$ cat src/rtl/user_au_stream_source.sv
// OBI-programmable audio sample source: software fills a sample FIFO, a
// programmable divider releases one signed 32-bit sample per period onto a valid/ready stream.
package user_au_stream_pkg;
    typedef struct packed {
        logic [31:0] addr;
        logic        we;
        logic [3:0]  be;
        logic [31:0] wdata;
    } obi_a_chan_t;

    typedef struct packed {
        logic        req;
        obi_a_chan_t a;
    } obi_req_t;

    typedef struct packed {
        logic [31:0] rdata;
        logic        err;
    } obi_r_chan_t;

    typedef struct packed {
        logic        gnt;
        logic        rvalid;
        obi_r_chan_t r;
    } obi_rsp_t;
endpackage

module user_au_stream_source #(
    parameter int unsigned FIFO_DEPTH  = 16,
    parameter int unsigned DEFAULT_DIV = 1041,
    parameter type obi_req_t = user_au_stream_pkg::obi_req_t,
    parameter type obi_rsp_t = user_au_stream_pkg::obi_rsp_t
) (
    input  logic               clk_i,
    input  logic               rst_ni,
    input  obi_req_t           obi_req_i,
    output obi_rsp_t           obi_rsp_o,
    output logic signed [31:0] data_o,
    output logic               valid_o,
    input  logic               ready_i
);
    localparam int unsigned AW      = $clog2(FIFO_DEPTH);
    localparam logic [8:0]  DEPTH_L = 9'(FIFO_DEPTH);
    localparam logic [15:0] DIV_RST = 16'(DEFAULT_DIV);

    localparam logic [1:0] SEL_CTRL   = 2'd0;
    localparam logic [1:0] SEL_STATUS = 2'd1;
    localparam logic [1:0] SEL_DIV    = 2'd2;
    localparam logic [1:0] SEL_DATA   = 2'd3;

    logic [31:0]   mem [FIFO_DEPTH];
    logic [AW-1:0] rd_ptr, wr_ptr;
    logic [8:0]    count;
    logic          en_q;
    logic [15:0]   div_q, cnt_q;
    logic          underrun_q, late_q, overflow_q;
    logic          valid_q;
    logic [31:0]   data_q;
    logic          rvalid_q;
    logic [31:0]   rdata_q, rdata_d;

    logic [1:0]  sel;
    logic [31:0] wdata;
    logic        wr_en, rd_en, ctrl_wr, status_wr, div_wr, data_wr;
    logic        flush, tick, out_free, load, empty, full, pop, push_ok;
    logic        underrun_set, late_set, overflow_set;
    logic [31:0] status;
    logic        unused_obi;

    assign sel       = obi_req_i.a.addr[3:2];
    assign wdata     = obi_req_i.a.wdata;
    assign wr_en     = obi_req_i.req & obi_req_i.a.we;
    assign rd_en     = obi_req_i.req & ~obi_req_i.a.we;
    assign ctrl_wr   = wr_en & (sel == SEL_CTRL);
    assign status_wr = wr_en & (sel == SEL_STATUS);
    assign div_wr    = wr_en & (sel == SEL_DIV);
    assign data_wr   = wr_en & (sel == SEL_DATA);
    assign unused_obi = ^{obi_req_i.a.addr[31:4], obi_req_i.a.addr[1:0], obi_req_i.a.be};

    assign flush    = ctrl_wr & wdata[1];
    assign empty    = (count == 9'd0);
    assign full     = (count == DEPTH_L);
    assign tick     = en_q & (cnt_q == div_q);
    assign out_free = ~valid_q | ready_i;
    assign load     = tick & out_free;
    assign pop      = load & ~empty;
    // Room is judged after a same-cycle pop; a flush always beats a push.
    assign push_ok      = data_wr & ~flush & (~full | pop);
    assign overflow_set = data_wr & ~flush & full & ~pop;
    assign underrun_set = load & empty;
    assign late_set     = tick & ~out_free;

    always_ff @(posedge clk_i) begin
        if (push_ok) mem[wr_ptr] <= wdata;
    end

    always_ff @(posedge clk_i or negedge rst_ni) begin
        if (!rst_ni) begin
            rd_ptr <= '0;
            wr_ptr <= '0;
            count  <= '0;
        end else if (flush) begin
            // A same-cycle pop still reads mem[rd_ptr] before the pointers realign.
            rd_ptr <= wr_ptr;
            count  <= '0;
        end else begin
            if (push_ok) wr_ptr <= wr_ptr + AW'(1);
            if (pop)     rd_ptr <= rd_ptr + AW'(1);
            count <= count + 9'(push_ok) - 9'(pop);
        end
    end

    always_ff @(posedge clk_i or negedge rst_ni) begin
        if (!rst_ni) begin
            cnt_q <= '0;
        end else if (!en_q || tick) begin
            cnt_q <= '0;
        end else begin
            cnt_q <= cnt_q + 16'd1;
        end
    end

    always_ff @(posedge clk_i or negedge rst_ni) begin
        if (!rst_ni) begin
            valid_q <= 1'b0;
            data_q  <= '0;
        end else if (load) begin
            valid_q <= 1'b1;
            data_q  <= empty ? 32'd0 : mem[rd_ptr];
        end else if (valid_q && ready_i) begin
            valid_q <= 1'b0;
        end
    end

    always_ff @(posedge clk_i or negedge rst_ni) begin
        if (!rst_ni) begin
            en_q       <= 1'b0;
            div_q      <= DIV_RST;
            underrun_q <= 1'b0;
            late_q     <= 1'b0;
            overflow_q <= 1'b0;
        end else begin
            if (ctrl_wr) en_q  <= wdata[0];
            if (div_wr)  div_q <= wdata[15:0];
            // Sticky sets win over a simultaneous W1C.
            underrun_q <= (underrun_q & ~(status_wr & wdata[10])) | underrun_set;
            late_q     <= (late_q     & ~(status_wr & wdata[11])) | late_set;
            overflow_q <= (overflow_q & ~(status_wr & wdata[12])) | overflow_set;
        end
    end

    assign status = {18'd0, full, overflow_q, late_q, underrun_q, empty, count};

    always_comb begin
        rdata_d = '0;
        if (rd_en) begin
            case (sel)
                SEL_CTRL:   rdata_d = {31'd0, en_q};
                SEL_STATUS: rdata_d = status;
                SEL_DIV:    rdata_d = {16'd0, div_q};
                default:    rdata_d = '0;
            endcase
        end
    end

    always_ff @(posedge clk_i or negedge rst_ni) begin
        if (!rst_ni) begin
            rvalid_q <= 1'b0;
            rdata_q  <= '0;
        end else begin
            rvalid_q <= obi_req_i.req;
            rdata_q  <= rdata_d;
        end
    end

    always_comb begin
        obi_rsp_o         = '0;
        obi_rsp_o.gnt     = obi_req_i.req;
        obi_rsp_o.rvalid  = rvalid_q;
        obi_rsp_o.r.rdata = rdata_q;
        obi_rsp_o.r.err   = 1'b0;
    end

    assign valid_o = valid_q;
    assign data_o  = data_q;
endmodule

$ cat config.mk
export PLATFORM = asap7
export DESIGN_NAME = user_au_stream_source
export DESIGN_NICKNAME = d
export VERILOG_FILES = /design/src/rtl/user_au_stream_source.sv
export SDC_FILE = /design/constraint.sdc
export NUM_CORES = 1
export LEC_CHECK = 0
export BUFFER_PORTS_ARGS = -buffer_cell BUFx2_ASAP7_75t_R
export CAP_MARGIN = 25
export CORE_ASPECT_RATIO = 1.75
export CORE_MARGIN = 1
export CORE_UTILIZATION = 50
export CORNER = WC
export CTS_BUF_LIST = BUFx8_ASAP7_75t_R
export CTS_CLUSTER_SIZE = 8
export DETAILED_ROUTE_END_ITERATION = 6
export PLACE_DENSITY = 0.72
export SLEW_MARGIN = 10
export SYNTH_ARGS = -nofsm -noshare
export SYNTH_HDL_FRONTEND = slang
export SYNTH_SLANG_ARGS = --single-unit
$ cat constraint.sdc
# times in ps, capacitances in fF
create_clock -name clk_i -period 710 [get_ports clk_i]
set_input_delay 0 -clock clk_i [delete_from_list [all_inputs] [get_ports clk_i]]
set_output_delay 0 -clock clk_i [all_outputs]
set_load 0.5 [all_outputs]
==> impl_metrics.tcl, run 1 <==
set metrics [dict create \
    crit_chain "XOR2x2 -> OR4x1 -> OR3x1 -> OR4x1 -> OA211x2 -> OA21x2 -> FAx1 -> OA21x2 -> NOR2x1 -> AO32x1 -> XNOR2x2 -> AND2x2" \
    netlist_instances 3463 \
    fmax_mhz 1400 \
    cp_slowest_stage_delay_ps 96 \
    cts-buffers-inserted 86 \
    grt-ovfl-total 0 \
    cp.arrival_ps 820 \
    drt-total-wl_um 11500 \
    yosysUniqueCellTypes 40 \
    status "finished, violations left" \
    dr.pass1.iters 5 \
    cp_data_required_time_ps 814 \
    slew_headroom_pct 16.9 \
    avgSynthCellArea_um2 0.124 \
    violations "setup timing" \
    worst_slew_pin_slew_ps 266 \
    min_path_type "in2reg" \
    intPower_mw 2.32 \
    diodes 0 \
    die_area_um2 985 \
    max-vdd-ir-drop_mv 3.57 \
    stdcell_count 4054 \
    grt_pass1_vias 29500 \
    setup_violations 1 \
    min_period_ps 716 \
    synth_area_leader_cell "DFFHQNx1" \
    drt_iter0_drc 830 \
    die_w_um 24.2 \
    clock_skew_ps 11.2 \
    tns_ps -5.61 \
    slew_viol_final 0 \
    synth_top_area_share_pct 34.8 \
    hold_viol 0 \
    synth_top_cells_by_count "AO21x1, INVx1, DFFHQNx1" \
    critPathLaunchType "flip-flop" \
    globalplace.congestion 0.570 \
    switchingPower_mw 1.10 \
    die_h_um 40.8 \
    final_nets 3811 \
    fin_ws_ps -5.61 \
    via_per_inst 7.97 \
    cts_root_buf "BUFx8" \
    syn-cell-area_um2 430 \
    route.m4.wl_um 1280 \
    maxCapViolCount 0 \
    clk_pin_slew_ps 21 \
    cp_slowest_cell "DFFASRHQNx1" \
    place_inst 3774 \
    num_vias 32300 \
    total_power_mw 3.42 \
    dp_hpwl_um 6660 \
    rows 143 \
    cp-end-kind "flip-flop" \
    leakagePower_nw 5590 \
    synth_area_leaders "DFFHQNx1, AO21x1, DFFASRHQNx1, OA21x2, INVx1" \
    synthMostInstantiatedCell "AO21x1" \
    core_um2 853 \
    crit_path_max_fanout 3 \
    period_share_pct 101 \
    m3_length_um 6270 \
    io_buffers 89 \
    ys_seq_area_share_pct 43.8 \
    clockPowerShare_pct 18.1 \
    track_usage_pct 14.0 \
    grt_max_degree 86 \
    grt_setup_unrepaired "yes" \
    grt_pass1_wl_um 17100 \
    clockBufferDepth 3 \
    worstSetupPathType "reg2reg" \
    initial_utilization_pct 50.4 \
    drc 0 \
    powerDensity_mw_per_mm2 7310 \
    clock-sinks 615 \
    insertion_delay_ps 138 \
    pwr-share-seq_pct 40.5 \
    ant_nets 0 \
    ys_warn_count 1 \
    comb_power_share_pct 41.4 \
    syn_to_final_growth_pct 9.00 \
    drive_gt1_share_pct 28.1 \
    synth_seq_cells 615 \
    wire_per_inst_um 2.85 \
    synth_flop_cell "DFFHQNx1" \
    ctsHtreeMaxLevel 3 \
    sw_frac_of_total_pct 32.0 \
    async_flop_share_pct 16.7 \
    io_pins 141 \
    cts_tree "done" \
    m2Wirelength_um 3510 \
]
-- worst max-delay path, delay by kind of cell (launching register included) --
| kind | cells | cell delay, ps |
|---|---|---|
| AOI/OAI and AO/OA | 4 | 206 |
| xor gates and xnor gates | 2 | 92 |
| adders and majority gates | 1 | 57 |
| DFF | 1 | 96 |
| and+or+nand+nor | 5 | 231 |
-- cell families (layout without fill, tap and decap cells) --
kind of cell | count (synthesis) | count (layout) | synth area share (%)
flip-flops | 615 | 615 | 43.8
buffers and inverters | 875 | 1062 | 11.3
adder cells (fa/ha/maj) | 1 | 1 | 0.0475
AO/OA/AOI/OAI | 1374 | 1374 | 31.9
XOR/XNOR | 34 | 34 | 1.27
other | 2 | 120 | 0.0204
AND/OR/NAND/NOR | 562 | 562 | 11.6
-- power groups by stage --
stage	logic, mW	registers (mW)	clock network (mW)
6_report	1.42	1.39	0.620
4_1_cts	1.40	1.39	0.619
2_1_floorplan	1.20	1.39	0
3_3_place_gp	1.37	1.41	0
3_5_place_dp	1.38	1.41	0
5_1_grt	1.47	1.40	0.646
-- routing by layer --
layer	GRT usage (%)	share of wire, %	up-vias
M1	-	-	12000
M2	28.1	30	17600
M3	32.7	54	2344
M4	2.32	11	336
M5	4.02	4.1	8
M6	0	0.043	2
M7	0.0672	0.052	-
-- stage by stage --
stage | worst slack (ps) | cell area, um2 | utilization (%) | hold slack (ps)
2_1_floorplan | -7.88 | 435 | - | -42.8
3_3_place_gp | 3.47 | 439 | 51.5 | 21.6
3_5_place_dp | -1.90 | 439 | 51.5 | 21.5
4_1_cts | -4.24 | 468 | 54.9 | 0.403
5_1_grt | -14.3 | 468 | 54.9 | 4.09
6_report | -5.61 | 468 | 54.9 | 12.8
-- state kept, by name, summed over array words and instances, names as in the netlist, 4 cells and up --
register / count
rd_ptr: 4
div_q: 16
count: 9
rdata_q: 16
wr_ptr: 4
data_o: 32
cnt_q: 16
mem: 512
-- final timing paths --
check,depth (start not counted),startpoint,to,slack [ps]
setup / recovery,12,div_q[5],count[8],-6
hold / removal,6,obi_req_i[36],rdata_q[12],13
setup reg to reg,12,div_q[5],count[8],-6
hold reg to reg,1,mem[11][1],mem[11][1],76
max in group asynchronous,7,rst_ni,div_q[4],560
min in group asynchronous,7,rst_ni,cnt_q[0],20
-- cells in the final DEF, fill, tap and decap left out, types with 2 or more instances in the layout --
master | Yosys | routed
XNOR2x2 | 14 | 14
AO21x1 | 778 | 778
XOR2x2 | 19 | 19
OR4x1 | 9 | 9
DFFHQNx1 | 512 | 512
OR5x1 | 6 | 6
AO32x1 | 3 | 3
NOR2x1 | 63 | 63
OAI22x1 | 14 | 14
AND2x2 | 157 | 157
AND3x1 | 161 | 161
AO22x1 | 2 | 2
BUFx6f | 4 | 39
AND4x1 | 10 | 10
OR2x2 | 8 | 8
OA211x2 | 10 | 10
AOI21x1 | 78 | 78
TIEHIx1 | 1 | 103
OA21x2 | 347 | 347
INVx1 | 543 | 565
NAND3x1 | 2 | 2
DFFASRHQNx1 | 103 | 103
BUFx8 | 0 | 87
TIELOx1 | 1 | 17
BUFx3 | 12 | 15
BUFx2 | 314 | 329
AO221x1 | 128 | 128
INVx4 | 0 | 4
OR3x1 | 119 | 119
INVx2 | 0 | 2
BUFx5 | 0 | 15
NAND2x1 | 24 | 24
OAI21x1 | 9 | 9
INVx3 | 0 | 4
-- cell type report --
cell class	count	area, um2
clock inverters	33	1.74
clock buffers	86	15.0
tie cells	120	5.25
multi-input cells	1971	193
inverters	543	23.9
repair buffers	400	33.0
well taps	286	8.34
flip-flops and latches	615	188
fillers	4536	385
-- timing repair --
action,in CTS,in global routing
setup endpoints to repair,1,15
setup buffers,1,3
endpoints found under the hold margin,593,0
hold buffers,157,0
pin swaps,1,1
No activity file was read; power rests on OpenSTA's default activity.
==> inputs of run 2 (changes only) <==
PLACE_DENSITY = 0.79   (was 0.72)
==> run 2 against run 1 <==
Effect of this change:
- the flow still finishes with violations (setup timing)
- global-route usage fell by 0.35 points
- clock skew rose by 0.14 ps
- first-iteration DRC count fell by 0.48%
- setup slack got worse by 3.2 ps
- register-to-register slack got worse by 3 ps
- design area rose by 0.31%
- critical path depth did not move
- count of clock-buffer cells in the layout rose by 3
- cell count rose by 0.42%
- clock power rose by 0.8%
- largest cell class unchanged
==> impl_metrics.tcl, run 2 (same netlist as run 1, synthesis figures left out) <==
set metrics [dict create \
    core_um2 853 \
    stdcell_count 4071 \
    cp_slowest_cell "DFFASRHQNx1" \
    clockBufferDepth 3 \
    cp-end-kind "flip-flop" \
    critPathTopFamily "simple AND/OR/NAND/NOR gates" \
    holdWs_ps 4.36 \
    via_per_inst 8.00 \
    num_vias 32600 \
    slew_viol_final 0 \
    crit_chain "XOR2x2 -> OR4x1 -> OR3x1 -> OR4x1 -> OA211x2 -> OA21x2 -> FAx1 -> OA21x2 -> NOR2x1 -> AO32x1 -> XNOR2x2 -> AND2x2" \
    cts_root_buf "BUFx8" \
    clock_skew_ps 11.3 \
    cp_slowest_stage_delay_ps 100 \
    cts_tree "done" \
    syn_to_final_growth_pct 9.34 \
    min_path_type "in2async" \
    initial_utilization_pct 50.4 \
    path_buf_inv 0 \
    insertion_delay_ps 137 \
    maxCapViolCount 0 \
    timing.rr.start "cnt_q[4]" \
    largest_reg_flops 512 \
    globalplace.congestion 0.588 \
    reg2reg_depth 12 \
    r2r-end "count[8]" \
    dr.pass1.iters 4 \
    intPower_mw 2.33 \
    powerDensity_mw_per_mm2 7310 \
    cp.depth 12 \
    min_period_ps 719 \
    max-vdd-ir-drop_mv 3.49 \
    io_pins 141 \
    drive_gt1_share_pct 28.3 \
    clk_pin_slew_ps 20 \
    die_area_um2 985 \
    switchingPower_mw 1.10 \
    place_inst 3790 \
    grt_pass1_wl_um 16800 \
    r2r_setup_slack_ps -9 \
    diodes 0 \
    worstSetupPathType "reg2reg" \
    comb_power_share_pct 41.2 \
    crit_end "count[8]" \
    grt_max_degree 76 \
    period_share_pct 101 \
    drc 0 \
    violations "setup timing" \
    hold_viol 0 \
    leakagePower_nw 5630 \
    track_usage_pct 13.6 \
    setup_violations 1 \
    ctsHtreeMaxLevel 3 \
    final_common_cell "AO21x1" \
    drt_iter0_drc 826 \
    dp_hpwl_um 6940 \
    fin_ws_ps -8.79 \
    sw_frac_of_total_pct 31.9 \
    io_buffers 89 \
    fill_cells 4340 \
    ant_nets 0 \
    cts-buffers-inserted 86 \
    final_cell_mix "AO21x1, INVx1, DFFHQNx1, OA21x2, BUFx2" \
    clock-sinks 615 \
    crit_start "cnt_q[4]" \
    die_h_um 40.8 \
    clockPowerShare_pct 18.2 \
    grt-ovfl-total 0 \
    m3_length_um 6290 \
    pwr-share-seq_pct 40.6 \
    slew_headroom_pct 14.1 \
    route.m4.wl_um 1370 \
    fmax_mhz 1390 \
    drt-total-wl_um 11300 \
    top_register "mem" \
    grt_pass1_vias 29500 \
    wire_per_inst_um 2.79 \
    worst_slew_pin_slew_ps 275 \
    die_w_um 24.2 \
    critPathLaunchType "flip-flop" \
    cp.arrival_ps 821 \
    status "finished, violations left" \
    m2Wirelength_um 3340 \
    rows 143 \
    final_nets 3828 \
    crit_path_max_fanout 3 \
    grt_setup_unrepaired "yes" \
    cp_data_required_time_ps 812 \
]
[run 2: repair_timing]
| action | 4_1_cts | 5_1_grt |
|---|---|---|
| hold buffers | 161 | 0 |
| setup buffers | 0 | 1 |
| pin swaps | 0 | 1 |
| setup endpoints to repair | 1 | 2 |
| endpoints found under the hold margin | 610 | 0 |
[run 2: cell type report]
cell class | count | area (um2) | area share [%]
Clock buffer | 89 | 15.6 | 3.32
Clock inverter | 30 | 1.43 | 0.304
Inverter | 543 | 23.9 | 5.08
Multi-Input combinational cell | 1971 | 193 | 41.0
Sequential cell | 615 | 188 | 40.1
Tap cell | 286 | 8.34 | 1.78
Tie cell | 120 | 5.25 | 1.12
Timing Repair Buffer | 417 | 34.3 | 7.30
[run 2: power groups by stage]
stage / logic (mW) / registers (mW) / clock network [mW]
after global placement: 1.36 / 1.41 / 0
final: 1.42 / 1.39 / 0.625
after CTS: 1.40 / 1.39 / 0.622
after global routing: 1.47 / 1.41 / 0.649
after floorplan: 1.20 / 1.39 / 0
after detailed placement: 1.37 / 1.42 / 0
[run 2: metrics by stage]
step / power [mW] / setup WS [ps] / setup TNS (ps) / cell area [um2] / util, %
after floorplan: 2.59 / -7.88 / -7.88 / 435 / -
after global placement: 2.78 / 13.4 / 0 / 441 / 51.7
after detailed placement: 2.79 / 8.27 / 0 / 441 / 51.7
after CTS: 3.41 / -0.0423 / -0.0423 / 470 / 55.1
after global routing: 3.52 / -14.7 / -16.4 / 470 / 55.1
final: 3.43 / -8.79 / -8.79 / 470 / 55.1
[run 2: worst min-delay path by stage]
stage / endpoint / slack [ps] / depth (start not counted)
2_1_floorplan: div_q[0] / -43 / 0
3_3_place_gp: rvalid_q / 20 / 1
3_5_place_dp: rvalid_q / 20 / 1
4_1_cts: valid_o / 0.08 / 7
5_1_grt: rdata_q[14] / 3 / 6
6_report: rdata_q[14] / 4 / 6
[run 2: worst register-to-register path, stage delays in order, from the launching register on]
cell	delay, ps
DFFASRHQNx1	100
XOR2x2	48
OR4x1	73
OR3x1	56
OR4x1	60
OA211x2	63
OA21x2	41
FAx1	53
OA21x2	55
NOR2x1	18
AO32x1	48
XNOR2x2	44
AND2x2	28
[run 2: routing by layer]
layer  vias to the layer above  GRT usage [%]  share of wire (%)
M2                       17800           27.3                 29
M5                           2           3.17                3.1
M7                           -              0                  0
M1                       12000              -                  -
M4                         301           2.60                 12
M3                        2462           32.3                 55
M6                           2              0                  0
==> inputs of run 3 (changes only) <==
PLACE_DENSITY = 0.76   (was 0.79)
clock period = 690 ps   (was 710 ps; I/O delays follow)
==> run 3 against run 2 <==
Effect of this change:
- the run still ends with setup timing unresolved
- count of clock-buffer cells in the layout grew 1
- clock power grew 3.4%
- register-to-register slack lost 11 ps
- die area is the same
- total power grew 2.9%
- critical path depth is the same
- sequential share of layout area is essentially flat
- wire length grew 0.33%
- global-route usage grew 0.060 points
- combinational power grew 3%
- sequential power is essentially flat
- design area is essentially flat
- critical path type unchanged
- critical endpoint unchanged
==> impl_metrics.tcl, run 3 (same netlist as run 1, synthesis figures left out) <==
set metrics [dict create \
    status "finished, violations left" \
    violations "setup timing" \
    place_ws_ps -18.5 \
    slew_viol_final 0 \
    worst_slew_pin_slew_ps 278 \
    drt-total-wl_um 11400 \
    die_area_um2 985 \
    wire_per_inst_um 2.80 \
    ctsHtreeMaxLevel 3 \
    slew_headroom_pct 13.1 \
    die_w_um 24.2 \
    crit_chain "XOR2x2 -> OR4x1 -> OR3x1 -> OR4x1 -> OA211x2 -> OA21x2 -> FAx1 -> OA21x2 -> NOR2x1 -> AO32x1 -> XNOR2x2 -> AND2x2" \
    drt_iter0_drc 830 \
    r2r_setup_slack_ps -20 \
    cts_root_buf "BUFx8" \
    leakagePower_nw 5610 \
    fin_ws_ps -19.7 \
    fmax_mhz 1410 \
    grt_pass1_vias 29700 \
    crit_end "count[8]" \
    die_h_um 40.8 \
    maxCapViolCount 0 \
    insertion_delay_ps 137 \
    io_pins 141 \
    cp.arrival_ps 813 \
    m3_length_um 6270 \
    diodes 0 \
    drive_gt1_share_pct 28.3 \
    r2r-end "count[8]" \
    grt-ovfl-total 0 \
    cp_slowest_cell "DFFASRHQNx1" \
    max-vdd-ir-drop_mv 3.72 \
    cts_tree "done" \
    setup_violations 3 \
    cts-buffers-inserted 86 \
    top_register "mem" \
    period_share_pct 103 \
    initial_utilization_pct 50.4 \
    clockBufferDepth 3 \
    globalplace.congestion 0.577 \
    clock_skew_ps 11.7 \
    via_per_inst 8.01 \
    final_nets 3824 \
    place_area_um2 440 \
    drc 0 \
    worstSetupPathType "reg2reg" \
    grt_setup_unrepaired "yes" \
    clk_pin_slew_ps 21 \
    num_vias 32600 \
    route.m4.wl_um 1260 \
    final_common_cell "AO21x1" \
    hold_viol 0 \
    m2Wirelength_um 3390 \
    powerDensity_mw_per_mm2 7530 \
    largest_reg_flops 512 \
    min_path_type "in2reg" \
    reg2reg_depth 12 \
    grt_max_degree 73 \
    finalInstanceArea_um2 469 \
    critPathLaunchType "flip-flop" \
    rows 143 \
    ant_nets 0 \
    final_cell_mix "AO21x1, INVx1, DFFHQNx1, OA21x2, BUFx2" \
    holdWs_ps 10.3 \
    dp_hpwl_um 6710 \
    min_period_ps 710 \
    timing.rr.start "cnt_q[5]" \
    crit_path_max_fanout 3 \
    clock-sinks 615 \
    core_um2 853 \
    io_buffers 89 \
    syn_to_final_growth_pct 9.24 \
    cp_data_required_time_ps 793 \
    dr.pass1.iters 4 \
    grt_pass1_wl_um 16800 \
    cp-end-kind "flip-flop" \
    crit_start "cnt_q[5]" \
    cp_slowest_stage_delay_ps 98 \
    track_usage_pct 13.7 \
]
[run 3: changes by cell type in the layout (fill, tap and decap cells not counted), moves of 2 or more]
cell | previous run | this run
BUFx2 | 340 | 342
BUFx3 | 24 | 21
BUFx5 | 13 | 18
BUFx6f | 39 | 29
INVx1 | 566 | 564
[run 3: worst min-delay path by stage]
stage | start | end | depth (start not counted)
floorplan | rst_ni | div_q[0] | 0
global placement | obi_req_i[69] | rvalid_q | 1
detailed placement | obi_req_i[69] | rvalid_q | 1
CTS | ready_i | valid_o | 7
global route | obi_req_i[29] | mem[5][29] | 5
finish | obi_req_i[7] | mem[15][7] | 6
[run 3: power breakdown]
group / switching, mW / internal [mW]
registers: 0.142 / 1.28
logic: 0.688 / 0.771
clock network: 0.295 / 0.350
total: 1.13 / 2.40
[run 3: final cells by class]
cell class	instances	area (um2)
Fill cell	4446	384
Multi-Input combinational cell	1971	193
Sequential cell	615	188
Timing Repair Buffer	413	33.7
Inverter	543	23.9
Clock buffer	90	15.7
Tap cell	286	8.34
Tie cell	120	5.25
Clock inverter	28	1.33
[run 3: per-stage QoR]
step | instances | total power [mW] | util [%] | setup TNS (ps)
floorplan | 3581 | 2.66 | - | -27.9
global placement | 3785 | 2.86 | 51.6 | -10.8
detailed placement | 3785 | 2.87 | 51.6 | -26.0
CTS | 4064 | 3.51 | 55.0 | -31.4
global route | 4066 | 3.63 | 55.0 | -56.0
finish | 4066 | 3.53 | 55.0 | -29.1
[run 3: what timing repair did]
item | CTS | global route
setup buffers | 5 | 2
endpoints found under the hold margin | 622 | 0
pin swaps | 6 | 4
setup endpoints to repair | 2 | 111
hold buffers | 156 | 0
[run 3: critical path: cells and delay by family (launching register included)]
kind,cells,cell delay [ps]
and+or+nand+nor,5,227
AOI/OAI and AO/OA,4,203
adders and majority gates,1,57
xor gates and xnor gates,2,93
DFF,1,98
[run 3: per-layer routing]
| metal | vias up | track usage [%] | part of all wire (%) |
|---|---|---|---|
| M7 | - | 0 | 0 |
| M6 | 0 | 0 | 0.018 |
| M5 | 4 | 4.01 | 4.0 |
| M4 | 304 | 2.16 | 11 |
| M3 | 2398 | 32.4 | 55 |
| M2 | 17900 | 27.2 | 30 |
| M1 | 12000 | - | - |
